**src/rtl/rr_sel_arbiter.sv**
```systemverilog
// rr_sel_arbiter: round-robin scheduler sharing one 3-bit decoder select among 8 requesters
//   sys_clk    in   clock, rising edge
//   sys_rst_n  in   synchronous active-low reset
//   req        in   [7:0] level requests, bit i = channel i
//   release_i  in   owner done, only looked at while granting
//   sel        out  [2:0] index of the granted channel (held after tenure ends)
//   grant      out  [7:0] one-hot grant, zero outside a tenure
//   grant_vld  out  high while a tenure is active
//   timeout    out  one-cycle pulse after a tenure ended by the hold timer
module rr_sel_arbiter #(
   parameter int MAX_HOLD = 16,
   parameter int CNT_W    = 8
) (
   input  logic       sys_clk,
   input  logic       sys_rst_n,
   input  logic [7:0] req,
   input  logic       release_i,
   output logic [2:0] sel,
   output logic [7:0] grant,
   output logic       grant_vld,
   output logic       timeout
);
   typedef enum logic [1:0] {IDLE, ARB, GRANT, GAP} state_t;
   state_t           state_q;
   logic [2:0]       sel_q, last_ptr_q, win_d, idx;
   logic [7:0]       grant_q;
   logic             vld_q, timeout_q, hold_end, exit_d;
   logic [CNT_W-1:0] hold_cnt_q;
   // Scan from farthest to nearest so the channel right after the last owner wins.
   always_comb begin
      win_d = last_ptr_q;
      idx   = '0;
      for (int k = 8; k >= 1; k--) begin
         idx = last_ptr_q + 3'(k);
         if (req[idx]) win_d = idx;
      end
      hold_end = hold_cnt_q == CNT_W'(MAX_HOLD - 1);
      exit_d   = release_i | ~req[sel_q] | hold_end;
   end
   always_ff @(posedge sys_clk) begin
      if (!sys_rst_n) begin
         state_q    <= IDLE;
         sel_q      <= '0;
         grant_q    <= '0;
         vld_q      <= 1'b0;
         timeout_q  <= 1'b0;
         hold_cnt_q <= '0;
         last_ptr_q <= 3'd7;
      end else begin
         timeout_q <= 1'b0;
         case (state_q)
            IDLE: if (|req) state_q <= ARB;
            ARB: begin
               if (|req) begin
                  sel_q      <= win_d;
                  grant_q    <= 8'b1 << win_d;
                  vld_q      <= 1'b1;
                  hold_cnt_q <= '0;
                  last_ptr_q <= win_d;
                  state_q    <= GRANT;
               end else state_q <= IDLE;
            end
            GRANT: begin
               hold_cnt_q <= hold_cnt_q + 1'b1;
               if (exit_d) begin
                  grant_q   <= '0;
                  vld_q     <= 1'b0;
                  // Timer only counts as the cause when neither release nor request drop applies.
                  timeout_q <= ~release_i & req[sel_q] & hold_end;
                  state_q   <= GAP;
               end
            end
            GAP: state_q <= (|req) ? ARB : IDLE;
            default: state_q <= IDLE;
         endcase
      end
   end
   assign sel       = sel_q;
   assign grant     = grant_q;
   assign grant_vld = vld_q;
   assign timeout   = timeout_q;
endmodule
```
**config.mk**
```make
export PLATFORM = ihp-sg13g2
export DESIGN_NAME = rr_sel_arbiter
export DESIGN_NICKNAME = d
export VERILOG_FILES = /design/src/rtl/rr_sel_arbiter.sv
export SDC_FILE = /design/constraint.sdc
export NUM_CORES = 1
export LEC_CHECK = 0
export BUFFER_PORTS_ARGS = -buffer_cell sg13g2_buf_4
export CORE_MARGIN = 30
export CORE_UTILIZATION = 45
export DETAILED_ROUTE_END_ITERATION = 16
export GPL_TIMING_DRIVEN = 0
export PLACE_DENSITY_LB_ADDON = 0.05
export RECOVER_POWER = 50
export SLEW_MARGIN = 20
export SYNTH_ARGS = -nofsm -noshare
export SYNTH_HDL_FRONTEND = slang
export SYNTH_SLANG_ARGS = --single-unit
```
**constraint.sdc**
```tcl
create_clock -name sys_clk -period 3.4 [get_ports sys_clk]
set_input_delay 0.34 -clock sys_clk [delete_from_list [all_inputs] [get_ports sys_clk]]
set_output_delay 0.34 -clock sys_clk [all_outputs]
set_load 0.01 [all_outputs]
```
; ---- Yosys cells after proc, flatten, opt, wreduce, memory -nomap -nowiden
; Cells that the tools add are included.
[op_classes]
shift = 1
reduce_logical = 8
n_addsub = 8
n_mux = 36
bitwise_logic = 6
magnitude_cmp = 8
eq_ne = 7
[op_table]
columns = cell, count
row1 = $lt A3 B4 Y1 const B, 8
row2 = $pmux W8 S2, 2
row3 = $bmux W1 S3, 8
row4 = $mux W8, 3
row5 = $mux W3, 7
row6 = $add A3 B3 Y3 const B, 4
row7 = $mux W1, 11
row8 = $add A8 B1 Y8 const B, 1
row9 = $eq A8 B4 Y1 const B, 1
row10 = $pmux W2 S4, 1
row11 = $reduce_or A8 Y1, 1
row12 = $shl A1 B3 Y8 const A, 1
row13 = $add A3 B2 Y3 const B, 2
row14 = $mux W2, 3
row15 = $ne A2 B2 Y1 const B, 3
row16 = $reduce_and A2 Y1, 3
row17 = $reduce_and A3 Y1, 2
row18 = $eq A2 B2 Y1 const B, 2
row19 = $add A3 B1 Y3 const B, 1
row20 = $and A1 B1 Y1, 2
row21 = $eq A2 B1 Y1 const B, 1
row22 = $logic_not A2 Y1, 1
row23 = $not A1 Y1, 2
row24 = $or A1 B1 Y1, 2
row25 = other kinds (2), 2
[word_totals]
inputBits = 11
output_inout_bits = 13
regBits = 26
wordCells = 81

; ---- Logic depth before layout (Yosys ltp)
; Gate-level depths: netlist (run 1).
[depth]
word_depth = 13
mapped_depth = 11

; ---- Worst setup path after synthesis (run 1)
; No wires, ideal clock.
[synth_timing]
kind = input to register
from = in req[6]
to = reg grant_q[0], in the netlist grant[0]
n_path_buf = 1
slack_ps = 1776
stages = 9
t_arrival_ps = 1494
setup_ps = 130
cell_sequence = buf_8 mux2_1 mux2_1 mux2_2 mux2_1 xnor2_1 a221oi_1 nand3_1 o21ai_1
[synth_via]
elab_chain_len = 12
word_cells_on_any_way = 33
classes_between = 2 x eq/ne / 1 x shift / 25 x mux / 3 x bitwise / 2 x reduce/logical
[synth_rtl]
columns = element, line
row1 = start: declaration, 16  ; input logic [7:0] req,
row2 = $bmux W1 S3, 35  ; if (req[idx]) win_d = idx;
row3 = $mux W1 (implied by the code), 35
row4 = $mux W3 (7 in a row), 35
row5 = $shl A1 B3 Y8, 56  ; grant_q <= 8'b1 << win_d;
row6 = $mux W8, 54  ; if (|req) begin
row7 = $pmux W8 S2, 51  ; case (state_q)
row8 = end signal: assignment, 56
row9 = end: declaration, 26  ; logic [7:0] grant_q;
; Parallel ways exist; a longest one is shown, timed or not. The select of a mux whose other input is x is not followed.
; A chain may end at the register's enable or synchronous reset.

; ---- Final worst setup path (run 1)
[layout_timing]
from = reg last_ptr_q[1]
to = reg grant_q[0], in the netlist grant[0]
[layout_via]
elab_chain_len = 13
word_cells_on_any_way = 31
classes_between = 7 x add/sub / 1 x shift / 23 x mux
[layout_rtl]
columns = element, line
row1 = start: declaration, 25  ; logic [2:0] sel_q, last_ptr_q, win_d, idx;
row2 = start signal: assignment, 59  ; last_ptr_q <= win_d;
row3 = $add A3 B3 Y3, 34  ; idx = last_ptr_q + 3'(k);
row4 = $bmux W1 S3, 35
row5 = $mux W1 (implied by the code), 35
row6 = $mux W3 (6 in a row), 35
row7 = $mux W3 (*), 35
row8 = $shl A1 B3 Y8 (*), 56
row9 = $mux W8 (*), 54
row10 = $pmux W8 S2 (*), 51
; Every way passes the cells marked *; elsewhere a longest branch is shown, timed or not. The select of a mux whose other input is x is not followed.

==> results of run 1 <==
==> state kept, by name, summed over array words and instances, names as in the netlist <==
signal	flops
sel	3
grant_vld	1
state_q	2
timeout	1
hold_cnt_q	8
grant	8
last_ptr_q	3
==> logic make-up (layout without fill, tap and decap cells) <==
| logic type | count (synthesis) | after routing | synth area share |
|---|---|---|---|
| AO/OA/AOI/OAI | 61 | 61 | 0.156 |
| XOR/XNOR | 4 | 4 | 0.0151 |
| flip-flops | 26 | 26 | 0.331 |
| other | 1 | 26 | 0.00188 |
| multiplexers | 26 | 26 | 0.178 |
| AND/OR/NAND/NOR | 99 | 99 | 0.226 |
| buffers and inverters | 27 | 71 | 0.0928 |
==> worst max-delay path, stage by stage, from the launching register on <==
cell and delay, ns:
dfrbpq_1 0.22, buf_16 0.09, buf_1 0.22, buf_8 0.14, buf_1 0.27, inv_2 0.19
mux4_1 0.23, a21o_1 0.14, a22oi_1 0.09, o21ai_1 0.06, a221oi_1 0.15, nand3_1 0.26
o21ai_1 0.15
==> layout make-up <==
cell class / instances / area [um2] / area share
plain buffers: 18 / 299 / 0.0678
clock buffers: 5 / 72.6 / 0.0164
multi-input cells: 190 / 2210 / 0.501
clock inverters: 2 / 10.9 / 0.00247
flip-flops and latches: 26 / 1270 / 0.289
repair buffers: 37 / 305 / 0.0691
inverters: 9 / 50.8 / 0.0115
tie cells: 26 / 189 / 0.0427
==> placed cells by master, fill, tap and decap left out, types with 6 or more instances in the layout <==
master,instances
dfrbpq_1,26
mux4_1,10
a21oi_1,18
nand2_1,23
buf_4,10
nor3_1,10
mux2_2,8
o21ai_1,31
tiehi,26
a221oi_1,6
inv_1,10
nor2_1,25
buf_8,7
buf_1,39
nand3_1,8
mux2_1,8
==> power by group through the flow <==
stage | Clock [W] | Combinational (W) | Sequential [W]
after floorplan | 0 | 0.000315 | 0.000471
after global placement | 0 | 0.000407 | 0.000472
after detailed placement | 0 | 0.000422 | 0.000473
after CTS | 0.000129 | 0.000423 | 0.000466
after global routing | 0.000139 | 0.000452 | 0.000467
final | 0.000121 | 0.000413 | 0.000465
==> layer usage <==
layer	GRT usage	routed length [um]	vias to the layer above	part of all wire
Metal1	-	-	1018	-
Metal2	0.109	3760	910	0.48
Metal3	0.0805	3760	63	0.48
Metal4	0.000576	290	2	0.037
Metal5	0	30	-	0.0038
==> path summary, 6_finish.rpt <==
check	startpoint	endpoint	slack, ns
max	last_ptr_q[1]	grant[0]	1.05
min	grant[7]	grant[7]	0.28
max reg2reg	last_ptr_q[1]	grant[0]	1.05
min reg2reg	grant[7]	grant[7]	0.28
==> metrics by stage <==
stage                     total power, W  setup slack [ns]  std cells  instance area, um2
after floorplan                 0.000787              1.78        269                4030
after global placement          0.000878              1.48        286                4280
after detailed placement        0.000894              1.08        306                4430
after CTS                        0.00102              1.06        313                4510
after global routing             0.00106             0.882        313                4410
final                           0.000999              1.05        313                4410
==> results.md, run 1 <==
* Outcome: completed
* Worst-path maximum fanout at 8
* Top Ports at 24
* Post-CTS Setup Inserts at 0
* Maximum VDD drop at 2.86 mV
* Min Clock Period, post-route at 2.35 ns
* #FFs+latches synth at 26
* Clock power frac at 0.121
* Dpl hpwl at 6390 um
* Post-cts resize count at 0
* Final core occ at 0.528
* Gate power share at 0.414
* Overall via count from detail_route at 1,993
* Hold depth at 2
* Cells after Synth at 244
* Worst-Margin Slew at 0.331 ns
* Drc violations at 0
* Period Utilization, post-route at 0.693
* GP Congestion at 0.480
* Net switching power at between 0.0002 and 0.0003 W
* Mapped Area at 0.00385 mm2
* Starting Density at 0.461
* Initial antenna violation count at 0
* First-pass GRT wire length at between 10,000 and 15,000 um
* Switch share at 0.288
* Synth top area cells: dfrbpq_1, mux4_1, o21ai_1
* Final hold violations at 0
* Die outline height at 153 um
* Rows at 24
* Sequential share of power at 0.465
* Share of cells above drive strength 1 at 0.105
* Worst Path Required at between 3 and 4 ns
* Maxcap violations at 0
* Crit end category: register
* DR vias/cell at approximately 6.4
* Internal Pwr Total at ~0.00071 W
* Vias in the first global route at 2,093
* Total GRT Usage at 0.0467
* WHS at 0.280 ns
* Warnings, synthesis at 1
* Most instantiated cells after synthesis: o21ai_1, dfrbpq_1, nor2_1
* Clock tree buffer depth at 2
* WS Path Type: register to register
* Die width at between 150 and 200 um
* Largest net degree at the start of global routing at 9
* Clock Latency Late Sink at ~0.19 ns
* Post-CTS Hold Fix Bufs at 0
* # fillers at 491
* Reg2reg path depth at 12
* # Taps at 0
* Core Area at 0.00836 mm2
* Finish-stage setup viols at 0
* Main flop type after synthesis: dfrbpq_1
* Fmax at 425 MHz
* I/O Buffers at 17
* Sequential area share after synthesis at 0.331
* Routed len/inst at 25.1 um
* Crit path launch type: register
* Unrepaired setup endpoints after global routing: no
* Post-DRT Antenna Nets at 0
* Clock root buffer: buf_4
* Ant. Diodes at 0
* Setup Total Neg Slack at 0 ns
* Nets at about 320
* Area share of the largest cell type after synthesis at 0.331
* GRT overflow at 0
* Power density over the cells at 226 mW/mm2
* Min-Delay Path Class: register to register
* Synth unique cells at 36
* Synth area leader: dfrbpq_1
* Clock transition at path regs at roughly 0.050 ns
* Max-fanout violation count at 0
* H-tree Lvls at 2
* Slew headroom at 0.868
* WP data arrival at 2.41 ns
* CTS Sinks at 26
* Slew Limit Fails at 0
* Pre-antenna DRT Iters at 4
* Die area at 0.0233 mm2
* Count leader, synth: o21ai_1
* CTS tree: done
* Wirelength, routed at 7840 um
* Num CTS Buffers at 5
* Leak pwr at ~270 nW
* DRT iter0 DRCs at around 170
* Mean Syn Cell Area at 15.8 um2
* Layout area overhead at 14.6%
* Clock Skews at 0.00146 ns
No activity file was read; power rests on OpenSTA's default activity.
==> run 2: changes to the inputs <==
- clock period: 3.4 -> 2.3 ns (I/O delays scaled with it)
==> run 2 against run 1 <==
Compared with the run above: cell count grew 0.32%; design area rose by 0.58%; clock power is 50% higher; die area is the same.
==> results.md, run 2 (same netlist as run 1, synthesis figures left out) <==
* Min Clock Period, post-route at 2.10 ns (-0.253 ns)
* Total GRT Usage at 0.0466 (-0.000126)
* WP data arrival at 2.17 ns (-0.24 ns)
* Dpl hpwl at 6390 um (unchanged)
* Final hold violations at 0 (unchanged)
* Post-DRT Antenna Nets at 0 (unchanged)
* R2r startpoint: last_ptr_q[1]
* Drc violations at 0 (unchanged)
* Final worst slack at 0.198 ns (-0.847 ns)
* GP Congestion at 0.480 (unchanged)
* Die outline height at 153 um (unchanged)
* Unrepaired setup endpoints after global routing: no
* # Taps at 0 (unchanged)
* Net switching power at 0.000432 W (+50%)
* Top Ports at 24 (unchanged)
* Share of cells above drive strength 1 at 0.118 (+0.0124)
* Clock power frac at 0.122 (about the same)
* GRT overflow at 0 (unchanged)
* Power density over the cells at 335 mW/mm2 (+48%)
* Nets at 325 (+0.31%)
* Worst Path Required at 2.36 ns (-1.09 ns)
* Post-CTS Hold Fix Bufs at 0 (unchanged)
* WS Path Type: register to register
* Clock transition at path regs at 0.05 ns (about the same)
* Fmax at 476 MHz (+12%)
* Largest net degree at the start of global routing at 9 (unchanged)
* Hold path start: sys_rst_n
* Slew Limit Fails at 0 (unchanged)
* Pre-antenna DRT Iters at 4 (unchanged)
* Starting Density at 0.461 (unchanged)
* Die area at 0.0233 mm2 (unchanged)
* Clock root buffer: buf_4
* Finish-stage setup viols at 0 (unchanged)
* Layout area overhead at 15.3%
* Internal Pwr Total at 0.00105 W (+48%)
* Vias in the first global route at 2,091 (-0.096%)
* Num CTS Buffers at 5 (unchanged)
* Routed len/inst at 25.0 um (-0.12%)
* Clock Latency Late Sink at 0.19 ns (about the same)
* Switch share at 0.290 (+0.00229)
* Maxcap violations at 0 (unchanged)
* Sequential share of power at 0.462 (-0.003)
* CTS Sinks at 26 (unchanged)
* Rows at 24 (unchanged)
* DRT iter0 DRCs at 173 (+1.2%)
* Worst Setup SP: last_ptr_q[1]
* DR vias/cell at 6.43 (+1.0%)
* Overall Power at 0.00149 W (+49%)
* CTS tree: done
* Worst-path maximum fanout at 8 (unchanged)
* Hold depth at 3 (+1)
* First-pass GRT wire length at 12,900 um (-0.28%)
* Leading cell types in the layout, fill and taps excluded: buf_1, o21ai_1, dfrbpq_1, tiehi, nor2_1
* Period Utilization, post-route at 0.914 (+0.221)
* Min-Delay Path Class: input port to register
* Crit path launch type: register
* Slew headroom at 0.863 (-0.00545)
* Overall via count from detail_route at 2,020 (+1.4%)
* Clock tree buffer depth at 2 (unchanged)
* I/O Buffers at 17 (unchanged)
* Max-fanout violation count at 0 (unchanged)
* Initial antenna violation count at 0 (unchanged)
* Outcome: completed
* Clock Skews at 0.00260 ns (+0.00114 ns)
* # fillers at 487 (-0.81%)
* Dpl ws at -0.0196 ns (-1.10 ns)
* Gate power share at 0.416 (+0.002)
* Maximum VDD drop at 4.24 mV (+48%)
* Crit end category: register
* Reg2reg path depth at 13 (+1)
* Leak pwr at 266 nW (-0.21%)
* Core Area at 0.00836 mm2 (unchanged)
* Wirelength, routed at 7860 um (+0.20%)
* Die width at 153 um (unchanged)
* Worst-Margin Slew at 0.344 ns (+0.0137 ns)
* H-tree Lvls at 2 (unchanged)
* Commonest non-fill, non-tap cell in the layout: buf_1
* Ant. Diodes at 0 (unchanged)
==> run 2: cell count changes in the layout (fill, tap and decap cells not counted), sizes merged <==
cell  previous run  this run
buf             58        59
==> run 2: per-layer routing <==
layer   global-route usage  vias up  wire [um]
Metal5                   0        -          0
Metal3              0.0805       58       3810
Metal2               0.108      940       3770
Metal4            0.000576        0        279
Metal1                   -     1022          -
==> run 2: path summary, 6_finish.rpt <==
| check | end | slack (ns) |
|---|---|---|
| min | sel[1] | 0.20 |
| max reg2reg | grant[3] | 0.20 |
| min reg2reg | grant[7] | 0.28 |
| max | grant[3] | 0.20 |
==> run 2: layout make-up <==
class	count	area [um2]	share of cell area
sequential	26	1270	0.287
clock inverter	2	10.9	0.00245
clock buffer	5	72.6	0.0163
tie	26	189	0.0425
buffer	18	307	0.0691
multi-input combinational	190	2210	0.499
inverter	9	50.8	0.0114
timing repair buffer	38	323	0.0727
==> run 2: timing repair <==
item / CTS / global route
setup endpoints to repair: 8 / 9
resized for setup: 1 / 1
setup buffers: 0 / 1
hold endpoints to repair: 0 / 0
pin swaps: 0 / 1
==> run 2: per-stage QoR <==
step / hold WS [ns] / std cells / area, um2 / TNS (ns) / util
5_1_grt: 0.197 / 314 / 4440 / 0 / 0.531
4_1_cts: 0.190 / 313 / 4510 / 0 / 0.539
6_report: 0.195 / 314 / 4440 / 0 / 0.531
3_3_place_gp: 0.274 / 286 / 4280 / 0 / 0.512
3_5_place_dp: 0.278 / 306 / 4430 / -0.0357 / 0.529
2_1_floorplan: 0.286 / 269 / 4030 / 0 / -
==> run 2: worst max-delay path, stage by stage, from the launching register on <==
cell and delay (ns):
dfrbpq_1 0.22, buf_16 0.09, buf_2 0.14, buf_8 0.11, buf_2 0.17, buf_8 0.12
buf_1 0.19, a21oi_1 0.14, o21ai_1 0.13, a221oi_1 0.10, o21ai_1 0.11, nand2b_1 0.19
or2_2 0.19, o21ai_1 0.07
==> run 2: power by group through the flow <==
stage,Clock [W],Combinational [W],Sequential [W]
CTS,0.000190,0.000625,0.000690
global route,0.000205,0.000673,0.000691
global placement,0,0.000601,0.000697
detailed placement,0,0.000623,0.000699
finish,0.000181,0.000618,0.000687
floorplan,0,0.000466,0.000697
==> run 3: changes to the inputs <==
--- a/config.mk
+++ b/config.mk
@@ -9,4 +9,5 @@
 export CORE_MARGIN = 30
 export CORE_UTILIZATION = 45
+export CTS_CLUSTER_SIZE = 7
 export DETAILED_ROUTE_END_ITERATION = 16
 export GPL_TIMING_DRIVEN = 0
==> constraint.sdc (replaced) <==
create_clock -name sys_clk -period 2.3 [get_ports sys_clk]
set_input_delay 0.23 -clock sys_clk [delete_from_list [all_inputs] [get_ports sys_clk]]
set_output_delay 0.23 -clock sys_clk [all_outputs]
set_load 0.02 [all_outputs]
==> run 3 against run 2 <==
Compared with the run above: routed wire length about the same; largest cell class unchanged; count of clock-buffer cells in the layout unchanged; largest power group unchanged; combinational power increased by 2%.
==> results.md, run 3 (same netlist as run 1, synthesis figures left out) <==
* Share of cells above drive strength 1 at 0.118 (unchanged)
* Metal3 wire length at 3810 um (about the same)
* WS Path Type: register to register
* Layout area overhead at 15.1%
* Metal4 routed WL at 279 um (unchanged)
* Min-Delay Path Class: input port to register
* Area of the multi-input gates at 0.00221 mm2 (unchanged)
* Dpl ws at -0.0196 ns (unchanged)
* Min Clock Period, post-route at 2.10 ns (unchanged)
* Pre-antenna DRT Iters at 4 (unchanged)
* Sequential cell area at 0.00127 mm2 (unchanged)
* Total GRT Usage at 0.0466 (unchanged)
* Die outline height at 153 um (unchanged)
* Die width at 153 um (unchanged)
* Drc violations at 0 (unchanged)
* Starting Density at 0.461 (unchanged)
* Vias in the first global route at 2,091 (unchanged)
* CTS tree: done
* # fillers at 488 (+0.21%)
* WP data arrival at 2.17 ns (about the same)
* Slew Limit Fails at 0 (unchanged)
* GP Congestion at 0.480 (unchanged)
* Worst-Margin Slew at 0.344 ns (unchanged)
* Clock tree buffer depth at 2 (unchanged)
* Dpl hpwl at 6390 um (unchanged)
* Leak pwr at 266 nW (+0.12%)
* Core Area at 0.00836 mm2 (unchanged)
* WHS at 0.195 ns (unchanged)
* Clock root buffer: buf_4
* First-pass GRT wire length at 12,900 um (unchanged)
* Rows at 24 (unchanged)
* Fmax at 476 MHz (unchanged)
* Finish-stage setup viols at 0 (unchanged)
* Maximum VDD drop at 4.24 mV (about the same)
* Clock Skews at 0.00260 ns (unchanged)
* Wirelength, routed at 7860 um (about the same)
* Clock Latency Late Sink at 0.19 ns (about the same)
* Routed len/inst at 25.0 um (about the same)
* Commonest non-fill, non-tap cell in the layout: buf_1
* Final hold violations at 0 (unchanged)
* Final worst slack at 0.198 ns (unchanged)
* DRT iter0 DRCs at 173 (unchanged)
* Ant. Diodes at 0 (unchanged)
* Num CTS Buffers at 5 (unchanged)
* I/O Buffers at 17 (unchanged)
* Initial antenna violation count at 0 (unchanged)
* Worst-path maximum fanout at 8 (unchanged)
* Unrepaired setup endpoints after global routing: no
* DR vias/cell at 6.43 (unchanged)
* Worst Path Required at 2.36 ns (about the same)
* Post-CTS Hold Fix Bufs at 0 (unchanged)
* Die area at 0.0233 mm2 (unchanged)
* Slew headroom at 0.863 (unchanged)
* # Taps at 0 (unchanged)
* Leading cell types in the layout, fill and taps excluded: buf_1, o21ai_1, dfrbpq_1, tiehi, nor2_1
* Crit path launch type: register
* Nets at 325 (unchanged)
* Post-DRT Antenna Nets at 0 (unchanged)
* Clock transition at path regs at 0.05 ns (about the same)
* GRT overflow at 0 (unchanged)
* Maxcap violations at 0 (unchanged)
* H-tree Lvls at 2 (unchanged)
* Top Ports at 24 (unchanged)
* Final Cell Area at 0.00443 mm2 (-0.16%)
* CTS Sinks at 26 (unchanged)
* Outcome: completed
* Placement Cell Area at 0.00443 mm2 (unchanged)
* Overall via count from detail_route at 2,020 (unchanged)
* Power density over the cells at 337 mW/mm2 (+0.82%)
* Period Utilization, post-route at 0.914 (unchanged)
* Metal2 wire length at 3770 um (about the same)
* Largest net degree at the start of global routing at 9 (unchanged)
* Max-fanout violation count at 0 (unchanged)
* Crit end category: register
[run 3: cell types whose count changed in the layout (fill, tap and decap cells not counted)]
cell           delta
dlygate4sd2_1     -1
buf_1             +1
[run 3: repair_timing]
item,4_1_cts,5_1_grt
resized for setup,1,1
pin swaps,0,1
setup endpoints to repair,8,9
setup buffers,0,1
[run 3: through the flow]
stage               total power, W  TNS (ns)  utilization  std cells
detailed placement         0.00133   -0.0357        0.529        306
finish                     0.00150         0        0.530        314
CTS                        0.00151         0        0.539        313
global placement           0.00131         0        0.512        286
global route               0.00158         0        0.530        314
floorplan                  0.00117         0            -        269
[run 3: layer usage]
| metal | up-vias | global-route usage | share of wire |
|---|---|---|---|
| Metal1 | 1022 | - | - |
| Metal2 | 940 | 0.108 | 0.48 |
| Metal5 | - | 0 | 0 |
| Metal4 | 0 | 0.000576 | 0.035 |
| Metal3 | 58 | 0.0805 | 0.48 |
[run 3: worst paths after layout]
kind / cells after the start / startpoint / end / slack (ns)
worst max-delay path: 13 / last_ptr_q[1] / grant[3] / 0.20
worst min-delay path: 3 / sys_rst_n / sel[1] / 0.20
worst max register to register: 13 / last_ptr_q[1] / grant[3] / 0.20
worst min register to register: 2 / grant[3] / grant[3] / 0.28
[run 3: final cells by class]
cell class,count,area share
multi-input cells,190,0.499
tie cells,26,0.0426
clock inverters,2,0.00246
inverters,9,0.0115
flip-flops and latches,26,0.287
plain buffers,18,0.0692
clock buffers,5,0.0164
repair buffers,38,0.0712
[run 3: critical path, stage by stage (launching register included)]
cell and delay [ns]:
dfrbpq_1 0.22, buf_16 0.09, buf_2 0.14, buf_8 0.11
buf_2 0.17, buf_8 0.12, buf_1 0.19, a21oi_1 0.14
o21ai_1 0.13, a221oi_1 0.10, o21ai_1 0.11, nand2b_1 0.19
or2_2 0.19, o21ai_1 0.07
[run 3: where the power goes]
part	internal (W)	total, W	switching [W]
sequential	0.000663	0.000687	0.0000237
combinational	0.000308	0.000628	0.000320
clock	0.0000831	0.000181	0.0000979
